**src/rtl/six_instr_ctrl_pkg.sv**
```systemverilog
// Shared definitions for the six-instruction processor: opcodes, control-unit
// state encodings and the register-file / ALU select codes. The datapath
// imports the same package so both sides agree on every encoding.
package six_instr_ctrl_pkg;

  // Opcode field values (ir[15:12])
  localparam logic [3:0] OP_LOAD  = 4'b0000;
  localparam logic [3:0] OP_STORE = 4'b0001;
  localparam logic [3:0] OP_ADD   = 4'b0010;
  localparam logic [3:0] OP_LOADC = 4'b0011;
  localparam logic [3:0] OP_SUB   = 4'b0100;
  localparam logic [3:0] OP_JMPZ  = 4'b0101;

  // Control-unit states; encodings 10..15 are illegal and recover to INIT
  typedef enum logic [3:0] {
    S_INIT   = 4'd0,
    S_FETCH  = 4'd1,
    S_DECODE = 4'd2,
    S_LOAD   = 4'd3,
    S_STORE  = 4'd4,
    S_ADD    = 4'd5,
    S_LOADC  = 4'd6,
    S_SUB    = 4'd7,
    S_JMPZ   = 4'd8,
    S_JMP    = 4'd9
  } state_e;

  // Register-file write-data mux select
  localparam logic [1:0] RF_S_ALU   = 2'b00;
  localparam logic [1:0] RF_S_DMEM  = 2'b01;
  localparam logic [1:0] RF_S_CONST = 2'b10;

  // ALU operation select
  localparam logic [1:0] ALU_PASS = 2'b00;
  localparam logic [1:0] ALU_ADD  = 2'b01;
  localparam logic [1:0] ALU_SUB  = 2'b10;

  // Opcode field of an instruction word
  function automatic logic [3:0] opcode_of(input logic [15:0] instr);
    return instr[15:12];
  endfunction

endpackage

```
**src/rtl/six_instr_ctrl.sv**
```systemverilog
// Control unit for the six-instruction processor. A Moore FSM that walks
// INIT -> FETCH -> DECODE -> execute state -> FETCH, with every datapath
// strobe decoded from the current state and the IR contents.
module six_instr_ctrl
  import six_instr_ctrl_pkg::*;
#(
  parameter int DADDR_W = 8,
  parameter int RADDR_W = 4
) (
  input  logic               clk,
  input  logic               reset,        // active-low, asynchronous
  input  logic [15:0]        ir,
  input  logic               rf_rp_zero,
  output logic               pc_clr,
  output logic               pc_inc,
  output logic               pc_ld,
  output logic [DADDR_W-1:0] pc_offset,
  output logic               i_rd,
  output logic               ir_ld,
  output logic [DADDR_W-1:0] d_addr,
  output logic               d_rd,
  output logic               d_wr,
  output logic [DADDR_W-1:0] rf_w_data,
  output logic [1:0]         rf_s,
  output logic [RADDR_W-1:0] rf_w_addr,
  output logic               rf_w_wr,
  output logic [RADDR_W-1:0] rf_rp_addr,
  output logic               rf_rp_rd,
  output logic [RADDR_W-1:0] rf_rq_addr,
  output logic               rf_rq_rd,
  output logic [1:0]         alu_s
);

  state_e state_q;
  state_e state_d;

  // Instruction fields
  logic [3:0]         op;
  logic [RADDR_W-1:0] ra;
  logic [RADDR_W-1:0] rb;
  logic [RADDR_W-1:0] rc;
  logic [DADDR_W-1:0] imm;

  assign op  = opcode_of(ir);
  assign ra  = ir[11:8];
  assign rb  = ir[7:4];
  assign rc  = ir[3:0];
  assign imm = ir[7:0];

  // State register; reset forces INIT immediately so no write strobe survives
  always_ff @(posedge clk or negedge reset) begin
    if (!reset) begin
      state_q <= S_INIT;
    end else begin
      state_q <= state_d;
    end
  end

  // Next-state logic
  always_comb begin
    state_d = S_INIT;
    case (state_q)
      S_INIT:   state_d = S_FETCH;
      S_FETCH:  state_d = S_DECODE;
      S_DECODE: begin
        case (op)
          OP_LOAD:  state_d = S_LOAD;
          OP_STORE: state_d = S_STORE;
          OP_ADD:   state_d = S_ADD;
          OP_LOADC: state_d = S_LOADC;
          OP_SUB:   state_d = S_SUB;
          OP_JMPZ:  state_d = S_JMPZ;
          default:  state_d = S_FETCH;   // undefined opcode behaves as NOP
        endcase
      end
      S_LOAD:   state_d = S_FETCH;
      S_STORE:  state_d = S_FETCH;
      S_ADD:    state_d = S_FETCH;
      S_LOADC:  state_d = S_FETCH;
      S_SUB:    state_d = S_FETCH;
      S_JMPZ:   state_d = rf_rp_zero ? S_JMP : S_FETCH;
      S_JMP:    state_d = S_FETCH;
      default:  state_d = S_INIT;        // illegal encodings recover to INIT
    endcase
  end

  // Output decode; every strobe and field defaults to 0 when not used
  always_comb begin
    pc_clr     = 1'b0;
    pc_inc     = 1'b0;
    pc_ld      = 1'b0;
    pc_offset  = '0;
    i_rd       = 1'b0;
    ir_ld      = 1'b0;
    d_addr     = '0;
    d_rd       = 1'b0;
    d_wr       = 1'b0;
    rf_w_data  = '0;
    rf_s       = RF_S_ALU;
    rf_w_addr  = '0;
    rf_w_wr    = 1'b0;
    rf_rp_addr = '0;
    rf_rp_rd   = 1'b0;
    rf_rq_addr = '0;
    rf_rq_rd   = 1'b0;
    alu_s      = ALU_PASS;
    case (state_q)
      S_INIT: begin
        pc_clr = 1'b1;
      end
      S_FETCH: begin
        i_rd   = 1'b1;
        ir_ld  = 1'b1;
        pc_inc = 1'b1;
      end
      S_LOAD: begin
        d_addr    = imm;
        d_rd      = 1'b1;
        rf_s      = RF_S_DMEM;
        rf_w_addr = ra;
        rf_w_wr   = 1'b1;
      end
      S_STORE: begin
        d_addr     = imm;
        d_wr       = 1'b1;
        rf_rp_addr = ra;
        rf_rp_rd   = 1'b1;
      end
      S_ADD, S_SUB: begin
        rf_rp_addr = rb;
        rf_rp_rd   = 1'b1;
        rf_rq_addr = rc;
        rf_rq_rd   = 1'b1;
        alu_s      = (state_q == S_SUB) ? ALU_SUB : ALU_ADD;
        rf_s       = RF_S_ALU;
        rf_w_addr  = ra;
        rf_w_wr    = 1'b1;
      end
      S_LOADC: begin
        rf_w_data = imm;
        rf_s      = RF_S_CONST;
        rf_w_addr = ra;
        rf_w_wr   = 1'b1;
      end
      S_JMPZ: begin
        rf_rp_addr = ra;
        rf_rp_rd   = 1'b1;
      end
      S_JMP: begin
        pc_ld     = 1'b1;
        pc_offset = imm;
      end
      default: begin
        // DECODE and illegal encodings drive nothing
      end
    endcase
  end

endmodule

```
**config.mk**
```make
export PLATFORM = asap7
export DESIGN_NAME = six_instr_ctrl
export DESIGN_NICKNAME = d
export VERILOG_FILES = /design/src/rtl/six_instr_ctrl_pkg.sv /design/src/rtl/six_instr_ctrl.sv
export SDC_FILE = /design/constraint.sdc
export NUM_CORES = 1
export LEC_CHECK = 0
export BUFFER_PORTS_ARGS = -buffer_cell BUFx2_ASAP7_75t_R
export CAP_MARGIN = 25
export CORE_ASPECT_RATIO = 1.25
export CORE_MARGIN = 1
export CORE_UTILIZATION = 36
export CORNER = TC
export DETAILED_ROUTE_END_ITERATION = 7
export GPL_TIMING_DRIVEN = 0
export PLACE_DENSITY_LB_ADDON = 0.05
export SYNTH_ARGS = -nofsm -noshare
export SYNTH_HDL_FRONTEND = slang
export SYNTH_SLANG_ARGS = --single-unit
export TNS_END_PERCENT = 30
```
**constraint.sdc**
```tcl
# times in ps, capacitances in fF
create_clock -name clk -period 260 [get_ports clk]
set_clock_uncertainty 15 [all_clocks]
set_input_delay 13 -clock clk [delete_from_list [all_inputs] [get_ports clk]]
set_output_delay 13 -clock clk [all_outputs]
set_load 2 [all_outputs]
```
Word level (Yosys, flattened, before mapping)

Cells that the tools add are included.

Bits of input ports: 19
Register bits after elaboration: 4

Reductions and logical operators: 8
Equality and inequality tests: 14
Muxes and demuxes: 20

Operators with widths:

| cell                                           | count |
|---|---|
| == test 4 x 3 -> 1 bit (second input constant) | 6 |
| two-way mux 8 bit                              | 3 |
| case mux 4 bit (6 select lines)                | 1 |
| == test 4 x 2 -> 1 bit (second input constant) | 4 |
| case mux 4 bit (4 select lines)                | 1 |
| two-way mux 4 bit                              | 3 |
| == test 4 x 1 -> 1 bit (second input constant) | 2 |
| == test 4 bit (second input constant)          | 2 |
| logical NOT 4 bit                              | 2 |
| two-way mux 1 bit                              | 8 |
| case mux 4 bit (2 select lines)                | 1 |
| OR reduction 4 bit                             | 2 |
| OR reduction 7 bit                             | 1 |
| OR reduction 2 bit                             | 3 |
| two-way mux 2 bit                              | 2 |
| case mux 2 bit (2 select lines)                | 1 |

Depth between registers and ports, before layout

Gate-level depths: netlist of the first run.

Depth in word-level cells: 3
Gate-level depth with buffers: 5
Gate-level depth less buffers: 3

Worst setup path after synthesis of the first run

No wires, ideal clock.

Path kind: register to output
Start point: reg state_q[3]
End point: out pc_offset[0]
Path buffers: 1
Stages on the path, launching flop included: 5
Required time: 232.0 ps
Data arrival time: 187.5 ps
Path slack: 44.5 ps
Cells stage by stage: DFFASRHQNx1 -> INVx3 -> AND4x2 -> BUFx12f -> AND2x4

Longest elaborated chain between the ends: 2

Ends and longest elaborated chain:

| element                | line                  | RTL |
|---|---|---|
| start, declared        | six_instr_ctrl.sv:34  | `state_e state_q;` |
| start signal, assigned | six_instr_ctrl.sv:55  | `state_q <= state_d;` |
| == test 4 bit          | six_instr_ctrl.sv:107 | `case (state_q)` |
| two-way mux 8 bit      | six_instr_ctrl.sv:107 |  |
| end, declared          | six_instr_ctrl.sv:17  | `output logic [DADDR_W-1:0] pc_offset,` |

Every way passes these cells.

Worst setup path in the final report of the first run

Start point: reg state_q[0]
End point: out pc_offset[3]

Same word-level chain as after synthesis.

==> out/qor.txt, run 1 <==
Worst hold path class = in -> async
Synth Area per Inst = 0.1268 um2
Fin crit period = 258.4 ps
Top cells by area, synth = AND2x2, DFFASRHQNx1, AND2x4, OA211x2, BUFx6f
Port-buffer cells = 68
Sequential element share of the synthesized area = 13.44%
CP Launch Type = flip-flop
Worst skew pair latency = 33 ps
GR Layer Usage M2 = 11.52%
CP Max Fanout = 9
Final Cell Area = 19.03 um2
Placed cell area = 17.66 um2
Yosys top cell area share = 14.73%
First-pass GRT wire length = 490 um
PD cells = 13550 nW/um2
DRT antenna net count = 0
P_leak = 24.41 nW
Syn. warnings = 1
Die Y = 8.259 um
Congestion Overflow GR = 0
Share of layout cells above drive strength 1 = 85.21%
Root Buffer = BUFx2
Slew headroom = 87.08%
Final HPWL DP = 263.2 um
Vias in the first global route = 1108
GRT Util Overall = 6.328%
Commonest cells in the netlist = AND2x2, AND2x4, OA211x2, AND3x1, BUFx6f
Full die area = 57.87 um2
Top FF cell, synth = DFFASRHQNx1
# clock sinks = 4
CP required = 232 ps
Routing usage on M3 = 13.49%
Post-Syn Area = 11.29 um2
# IOs = 69
Final period utilization = 99.39%
TritonCTS Buffers = 3
Pin slew with the least headroom to its limit = 41.35 ps
Final net count = 190
Synth async-reset ratio = 100.0%
Antenna Diode Count = 0
Final Hold Fails = 0
Critical path arrival = 230 ps
Post-synthesis register bit count = 4
Yosys top cell by area = AND2x2
Top Registers = state_q: 4 flops
Via density = 5.221
Area growth syn-to-layout = 68.60%
Clk buf depth = 2
FP Rows = 22
Total power draw = 0.0002577 W
Most used routing layer = M3
DRC errors left = 0
Critical path class = reg -> out
Reg clk slew, reported paths = 9 ps
Max frequency = 3.870 GHz
Chip Width = 7.007 um
Pin count of the biggest net entering global routing = 11
CTS H-tree depth = 1
Post-Route WL = 310 um
Fillers = 198
DR WL/cell = 1.455 um
Cells after Synth = 89
Setup crit end kind = output port
TritonCTS clock tree = built
Post-synth cell types = 29
Final setup violation count = 0
Initial Util = 38.24%
Max reg flops = 4
Via count = 1112
Core Region = 29.51 um2
Setup TNS = 0 ps
Most flops, register = state_q
Initial drt markers = 2
M4 usage = 3.300%
Outcome = completed
Pins over their slew limit = 0
Maxcap violations = 0
RSZ-0062 raised after global routing = yes
Most numerous cell in the Yosys netlist = AND2x2
Peak VDD IR = 0.006018 V
Drt pass-1 iters = 2
RePlAce Congestion = 0.4846
cell families (layout without fill, tap and decap cells):
| logic type | after synthesis | after routing | share of synthesized area, % |
|---|---|---|---|
| XOR/XNOR | 1 | 1 | 1.550 |
| adder cells (fa/ha/maj) | 1 | 1 | 1.292 |
| flip-flops | 4 | 4 | 13.44 |
| other | 1 | 4 | 0.3876 |
| AND/OR/NAND/NOR | 49 | 49 | 47.80 |
| buffers and inverters | 16 | 93 | 16.93 |
| AO/OA/AOI/OAI | 17 | 17 | 18.60 |
power by group:
part	switching (W)	internal, W	total (W)
Clock	0.00000664	0.0000116	0.0000182
Sequential	0.00000268	0.0000226	0.0000253
Combinational	0.000101	0.000113	0.000214
Total	0.000111	0.000147	0.000258
cell type report:
| cell class | instances | area, um2 | area share (%) |
|---|---|---|---|
| plain buffers | 10 | 1.443 | 7.586 |
| flip-flops and latches | 4 | 1.516 | 7.969 |
| tie cells | 4 | 0.1750 | 0.9195 |
| well taps | 44 | 1.283 | 6.743 |
| repair buffers | 74 | 6.080 | 31.95 |
| inverters | 6 | 0.4520 | 2.375 |
| clock buffers | 3 | 0.2187 | 1.149 |
| multi-input cells | 68 | 7.859 | 41.30 |
path summary, 6_finish.rpt:
check / startpoint / end / slack, ps / depth (start not counted)
worst max-delay path: state_q[0] / pc_offset[3] / 2 / 6
worst min-delay path: reset / state_q[2] / 2 / 4
worst max register to register: state_q[3] / state_q[2] / 55 / 4
worst min register to register: state_q[2] / state_q[0] / 73 / 2
max in group asynchronous: reset / state_q[0] / 212 / 4
min in group clk: rf_rp_zero / state_q[3] / 5 / 3
stage by stage:
| stage | std cells | hold WS [ps] | util [%] | setup WS (ps) |
|---|---|---|---|---|
| after floorplan | 92 | -23.16 | - | 44.50 |
| after global placement | 204 | -7.193 | 59.83 | 20.50 |
| after detailed placement | 204 | -7.109 | 59.83 | 18.59 |
| after CTS | 213 | 2.596 | 62.60 | 0.2268 |
| after global routing | 213 | 2.185 | 64.48 | -4.670 |
| final | 213 | 2.315 | 64.48 | 1.579 |
worst max-delay path: stages, from the launching register on:
cell and delay, ps:
DFFASRHQNx1 58, BUFx12 32, INVx8 9, AND4x2 37, BUFx12f 22, AND2x4 19
BUFx3 17
metal layers:
metal	wire length, um	vias up
M1	-	461
M2	113	547
M3	146	77
M4	31	27
M5	19	0
M6	0	0
M7	0	-
what timing repair did:
item / in CTS / in global routing
hold endpoints to repair: 4 / 0
setup endpoints to repair: 34 / 21
setup buffers: 3 / 0
hold buffers: 3 / 0
resized for setup: 3 / 24
layout by cell type, fill, tap and decap left out, types with 2 or more instances in the layout:
cell | synthesis | layout
AND4x2 | 3 | 3
AND2x2 | 19 | 19
BUFx3 | 0 | 2
DFFASRHQNx1 | 4 | 4
NAND2x1 | 3 | 3
TIEHIx1 | 1 | 4
AND3x4 | 2 | 2
AND2x4 | 8 | 8
BUFx2 | 3 | 69
OR2x2 | 2 | 2
AND3x1 | 7 | 4
OA211x2 | 8 | 8
AND3x2 | 0 | 3
AND5x1 | 2 | 2
BUFx6f | 5 | 14
AO22x2 | 4 | 4
INVx1 | 3 | 3
No activity file was read; power rests on OpenSTA's default activity.
==> inputs of run 2 (changes only) <==
- CAP_MARGIN: 25 -> not set
- CORE_UTILIZATION: 36 -> 41
- clock period: 260 -> 270 ps (I/O delays scaled with it)
==> run 2 against run 1 <==
- via count grew 1.9%
- combinational power shrank 5%
- sequential share of layout area rose by 0.12 points
- count of clock-buffer cells in the layout stayed put
- sequential cell count is the same
==> out/qor.txt, run 2 (synthesis gave the netlist of run 1 again) <==
Outcome = completed
Vias in the first global route = 1118
Initial Util = 42.86%
Most flops, register = state_q
Root Buffer = BUFx2
Final Cell Area = 18.74 um2
DR WL/cell = 1.458 um
FF+latch area = 1.516 um2
Reg clk slew, reported paths = 10 ps
Via count = 1133
Total power draw = 0.0002454 W
P_leak = 23.64 nW
Final HPWL DP = 266.7 um
Worst hold path class = in -> async
Slew headroom = 85.29%
Max frequency = 3.758 GHz
Worst skew pair latency = 33 ps
RSZ-0062 raised after global routing = no
R2R Path End = state_q[2]
CP Launch Type = flip-flop
DRC errors left = 0
FP Rows = 21
Core Region = 26.33 um2
# clock sinks = 4
Chip Width = 6.692 um
Commonest cells after routing, fill and taps aside = BUFx2, AND2x2, BUFx6f
PD cells = 13100 nW/um2
Clk buf depth = 2
Slowest cell on crit path = DFFASRHQNx1
Post-Route WL = 309 um
Worst reg-to-reg path cell count = 5
Placed cell area = 17.60 um2
# IOs = 69
Die Y = 7.865 um
Final Hold Fails = 0
Final net count = 191
Congestion Overflow GR = 0
Final setup violation count = 0
DRT antenna net count = 0
CP Max Fanout = 10
Setup crit end kind = output port
TritonCTS Buffers = 3
Worst Path Buf+Inv = 4
Final period utilization = 98.56%
Pin slew with the least headroom to its limit = 47.08 ps
Critical path arrival = 238 ps
Area occupied by multi-input gates = 7.829 um2
Top Registers = state_q: 4 flops
Pin count of the biggest net entering global routing = 11
Port-buffer cells = 68
Maxcap violations = 0
Largest delay share family, worst path = buffers and inverters
GRT Util Overall = 7.128%
Full die area = 52.63 um2
Fin crit period = 266.1 ps
CTS H-tree depth = 1
Drt pass-1 iters = 2
Post-Route Utilization = 71.15%
Pins over their slew limit = 0
CP required = 242 ps
CP max stage delay = 58 ps
Max reg flops = 4
First-pass GRT wire length = 493 um
Antenna Diode Count = 0
Share of layout cells above drive strength 1 = 84.12%
Fillers = 165
Via density = 5.344
Initial drt markers = 27
Worst R2R Setup Slack = 45 ps
Peak VDD IR = 0.005913 V
Critical path class = reg -> out
Area growth syn-to-layout = 66.02%
Crit path cell chain = BUFx12 > INVx8 > AND4x2 > BUFx12f > AND2x4 > BUFx2
TritonCTS clock tree = built
Commonest non-fill, non-tap cell in the layout = BUFx2
Launch point of the worst reg-to-reg path = state_q[3]
RePlAce Congestion = 0.4903
-- run 2: cell count changes in the layout (fill, tap and decap cells not counted) --
cell    previous run  this run
INVx5              1         0
INVx4              0         2
BUFx3              2         8
AND3x1             4         6
AND3x2             3         1
BUFx6f            14         9
INVx3              1         0
-- run 2: area by class of cell --
class	instances	area share, %
repair buffers	75	31.36
multi-input cells	68	41.79
flip-flops and latches	4	8.093
plain buffers	10	7.704
inverters	6	2.412
clock buffers	3	1.167
well taps	42	6.537
tie cells	4	0.9339
-- run 2: worst reg2reg max path, stage delays in order, from the launching register on --
cell,delay (ps)
DFFASRHQNx1,57
BUFx3,26
BUFx6f,19
BUFx6f,18
AND5x2,45
AND3x4,27
-- run 2: how the worst max path moves through the flow --
stage	startpoint	to	slack, ps	cells past startpoint
after detailed placement	state_q[3]	pc_offset[0]	30	5
after global routing	state_q[3]	pc_offset[0]	0.3	6
final	state_q[0]	pc_offset[0]	4	6
after floorplan	state_q[3]	pc_offset[0]	54	4
after CTS	state_q[1]	rf_w_data[5]	-1	5
after global placement	state_q[3]	pc_offset[2]	30	5
-- run 2: repair_timing --
action,CTS,global route
setup buffers,3,1
endpoints found under the hold margin,4,0
setup endpoints to repair,26,26
hold buffers,3,0
pin swaps,2,0
resized for setup,11,2
-- run 2: metrics by stage --
stage / TNS (ps) / worst slack [ps] / hold WS (ps) / cells
2_1_floorplan: 0 / 54.00 / -22.66 / 92
3_3_place_gp: 0 / 30.22 / -6.899 / 202
3_5_place_dp: 0 / 29.96 / -6.479 / 202
4_1_cts: -3.993 / -1.336 / 3.311 / 211
5_1_grt: 0 / 0.2951 / 4.316 / 212
6_report: 0 / 3.876 / 3.093 / 212
-- run 2: routing by layer --
layer / wire length [um] / vias up / global-route usage (%)
M1: - / 463 / -
M2: 92 / 560 / 12.81
M3: 145 / 77 / 15.20
M4: 42 / 33 / 3.065
M5: 30 / 0 / 3.734
M6: 0 / 0 / 0
M7: 0 / - / 0
-- run 2: power by group --
group	internal [W]	switching, W	total, W
logic	0.000106	0.0000973	0.000203
registers	0.0000218	0.00000258	0.0000243
clock network	0.0000112	0.00000640	0.0000176
==> inputs of run 3 (changes only) <==
- RECOVER_POWER: not set -> 50
==> run 3 against run 2 <==
- register-to-register slack lost 8 ps
- critical path depth unchanged
- final cell count is the same
- worst hold slack about the same
- design area down 1.3%
- via count is 0.18% higher
- core utilization fell by 0.94 points
- setup slack improved by 1.2 ps
- critical path type unchanged
- highest routed layer unchanged
==> out/qor.txt, run 3 (synthesis gave the netlist of run 1 again) <==
Reg clk slew, reported paths = 9 ps
CTS H-tree depth = 1
DR WL/cell = 1.458 um
Final period utilization = 98.12%
NetSw = 0.0001045 W
Area growth syn-to-layout = 63.82%
Fin crit period = 264.9 ps
Worst R2R Setup Slack = 37 ps
Outcome = completed
Pin slew with the least headroom to its limit = 46.98 ps
Commonest non-fill, non-tap cell in the layout = BUFx2
DR WL M4 = 41 um
Vias in the first global route = 1118
Full die area = 52.63 um2
Final Hold Fails = 0
RSZ-0062 raised after global routing = no
Chip Width = 6.692 um
M3 Wirelength = 146 um
# IOs = 69
TritonCTS Buffers = 3
Total power draw = 0.0002390 W
Initial Util = 42.86%
Top Registers = state_q: 4 flops
Clk pwr share = 7.3%
Final HPWL DP = 266.7 um
Share of layout cells above drive strength 1 = 83.53%
Setup crit end kind = output port
Final setup margin = 5.077 ps
GRT Util Overall = 7.128%
PD cells = 12930 nW/um2
Seq pwr share = 10.2%
Max reg flops = 4
DRC errors left = 0
Peak VDD IR = 0.005886 V
Final setup violation count = 0
Congestion Overflow GR = 0
CP Launch Type = flip-flop
Worst hold path class = in -> async
CP required = 242 ps
Slowest cell on crit path = DFFASRHQNx1
Worst skew pair latency = 33 ps
Die Y = 7.865 um
Pins over their slew limit = 0
# clock sinks = 4
Core Region = 26.33 um2
Commonest cells after routing, fill and taps aside = BUFx2, AND2x2
M2 WL = 91 um
Logic gate share of total power = 82.5%
Port-buffer cells = 68
Max frequency = 3.775 GHz
CP max stage delay = 58 ps
Via density = 5.354
Setup TNS = 0 ps
P_int = 0.0001345 W
TritonCTS clock tree = built
FF+latch area = 1.516 um2
P_leak = 23.42 nW
Hold_ws = 3.123 ps
Worst Path Buf+Inv = 4
Critical path class = reg -> out
Largest delay share family, worst path = buffers and inverters
Final net count = 191
Slew headroom = 85.32%
Initial drt markers = 24
Pin count of the biggest net entering global routing = 11
Drt pass-1 iters = 2
DRT antenna net count = 0
Fillers = 166
First-pass GRT wire length = 493 um
Maxcap violations = 0
Dpl ws = 29.96 ps
CP Max Fanout = 10
Clk buf depth = 2
Switching Share = 43.71%
Area occupied by multi-input gates = 7.655 um2
Most flops, register = state_q
Critical path arrival = 236 ps
Crit path cell chain = BUFx12 > INVx8 > AND4x2 > BUFx12f > AND2x4 > BUFx2
Root Buffer = BUFx2
Antenna Diode Count = 0
Post-Route WL = 309 um
Via count = 1135
Post-Route Utilization = 70.21%
FP Rows = 21
RePlAce Congestion = 0.4903
-- run 3: cell types whose count changed in the layout (fill, tap and decap cells not counted) --
cell / previous run / this run
AND5x2: 1 / 0
BUFx2: 69 / 70
BUFx6f: 9 / 8
AND5x1: 2 / 3
-- run 3: cell type report --
| cell class | count | area share, % |
|---|---|---|
| multi-input combinational | 68 | 41.40 |
| timing repair buffer | 75 | 31.78 |
| sequential | 4 | 8.202 |
| buffer | 10 | 7.413 |
| tap | 42 | 6.625 |
| inverter | 6 | 2.445 |
| clock buffer | 3 | 1.183 |
| tie | 4 | 0.9464 |
-- run 3: final timing paths --
check | start | depth (start not counted) | end
worst min-delay path | reset | 4 | state_q[2]
worst min register to register | state_q[2] | 2 | state_q[0]
worst max-delay path | state_q[0] | 6 | pc_offset[0]
min in group clk | rf_rp_zero | 3 | state_q[3]
worst max register to register | state_q[3] | 5 | state_q[2]
max in group asynchronous | reset | 4 | state_q[1]
-- run 3: power by group through the flow --
stage          sequential [W]  clock (W)  combinational [W]
2_1_floorplan       0.0000304          0           0.000133
3_3_place_gp        0.0000312          0           0.000190
3_5_place_dp        0.0000311          0           0.000191
4_1_cts             0.0000305  0.0000177           0.000194
5_1_grt             0.0000244  0.0000184           0.000206
6_report            0.0000243  0.0000175           0.000197
-- run 3: worst register-to-register path: cells and delay by family, from the launching register on --
| family | cells | stage delay (ps) |
|---|---|---|
| and+or+nand+nor | 2 | 81 |
| buffers and inverters | 3 | 63 |
| DFF | 1 | 57 |
-- run 3: metal layers --
metal	track usage [%]	vias up	part of all wire, %
M6	0	0	0
M7	0	-	0
M2	12.81	558	29
M5	3.734	0	9.7
M4	3.065	33	13
M3	15.20	81	47
M1	-	463	-
-- run 3: through the flow --
step,std cells,area (um2)
5_1_grt,212,18.49
3_5_place_dp,202,17.60
6_report,212,18.49
4_1_cts,211,18.60
2_1_floorplan,92,11.42
3_3_place_gp,202,17.60
-- run 3: repair_timing --
item                                    CTS  global route
hold buffers                              3             0
endpoints found under the setup margin   26            26
gates resized for setup                  11             2
pin swaps                                 2             0
endpoints found under the hold margin     4             0
setup buffers                             3             1
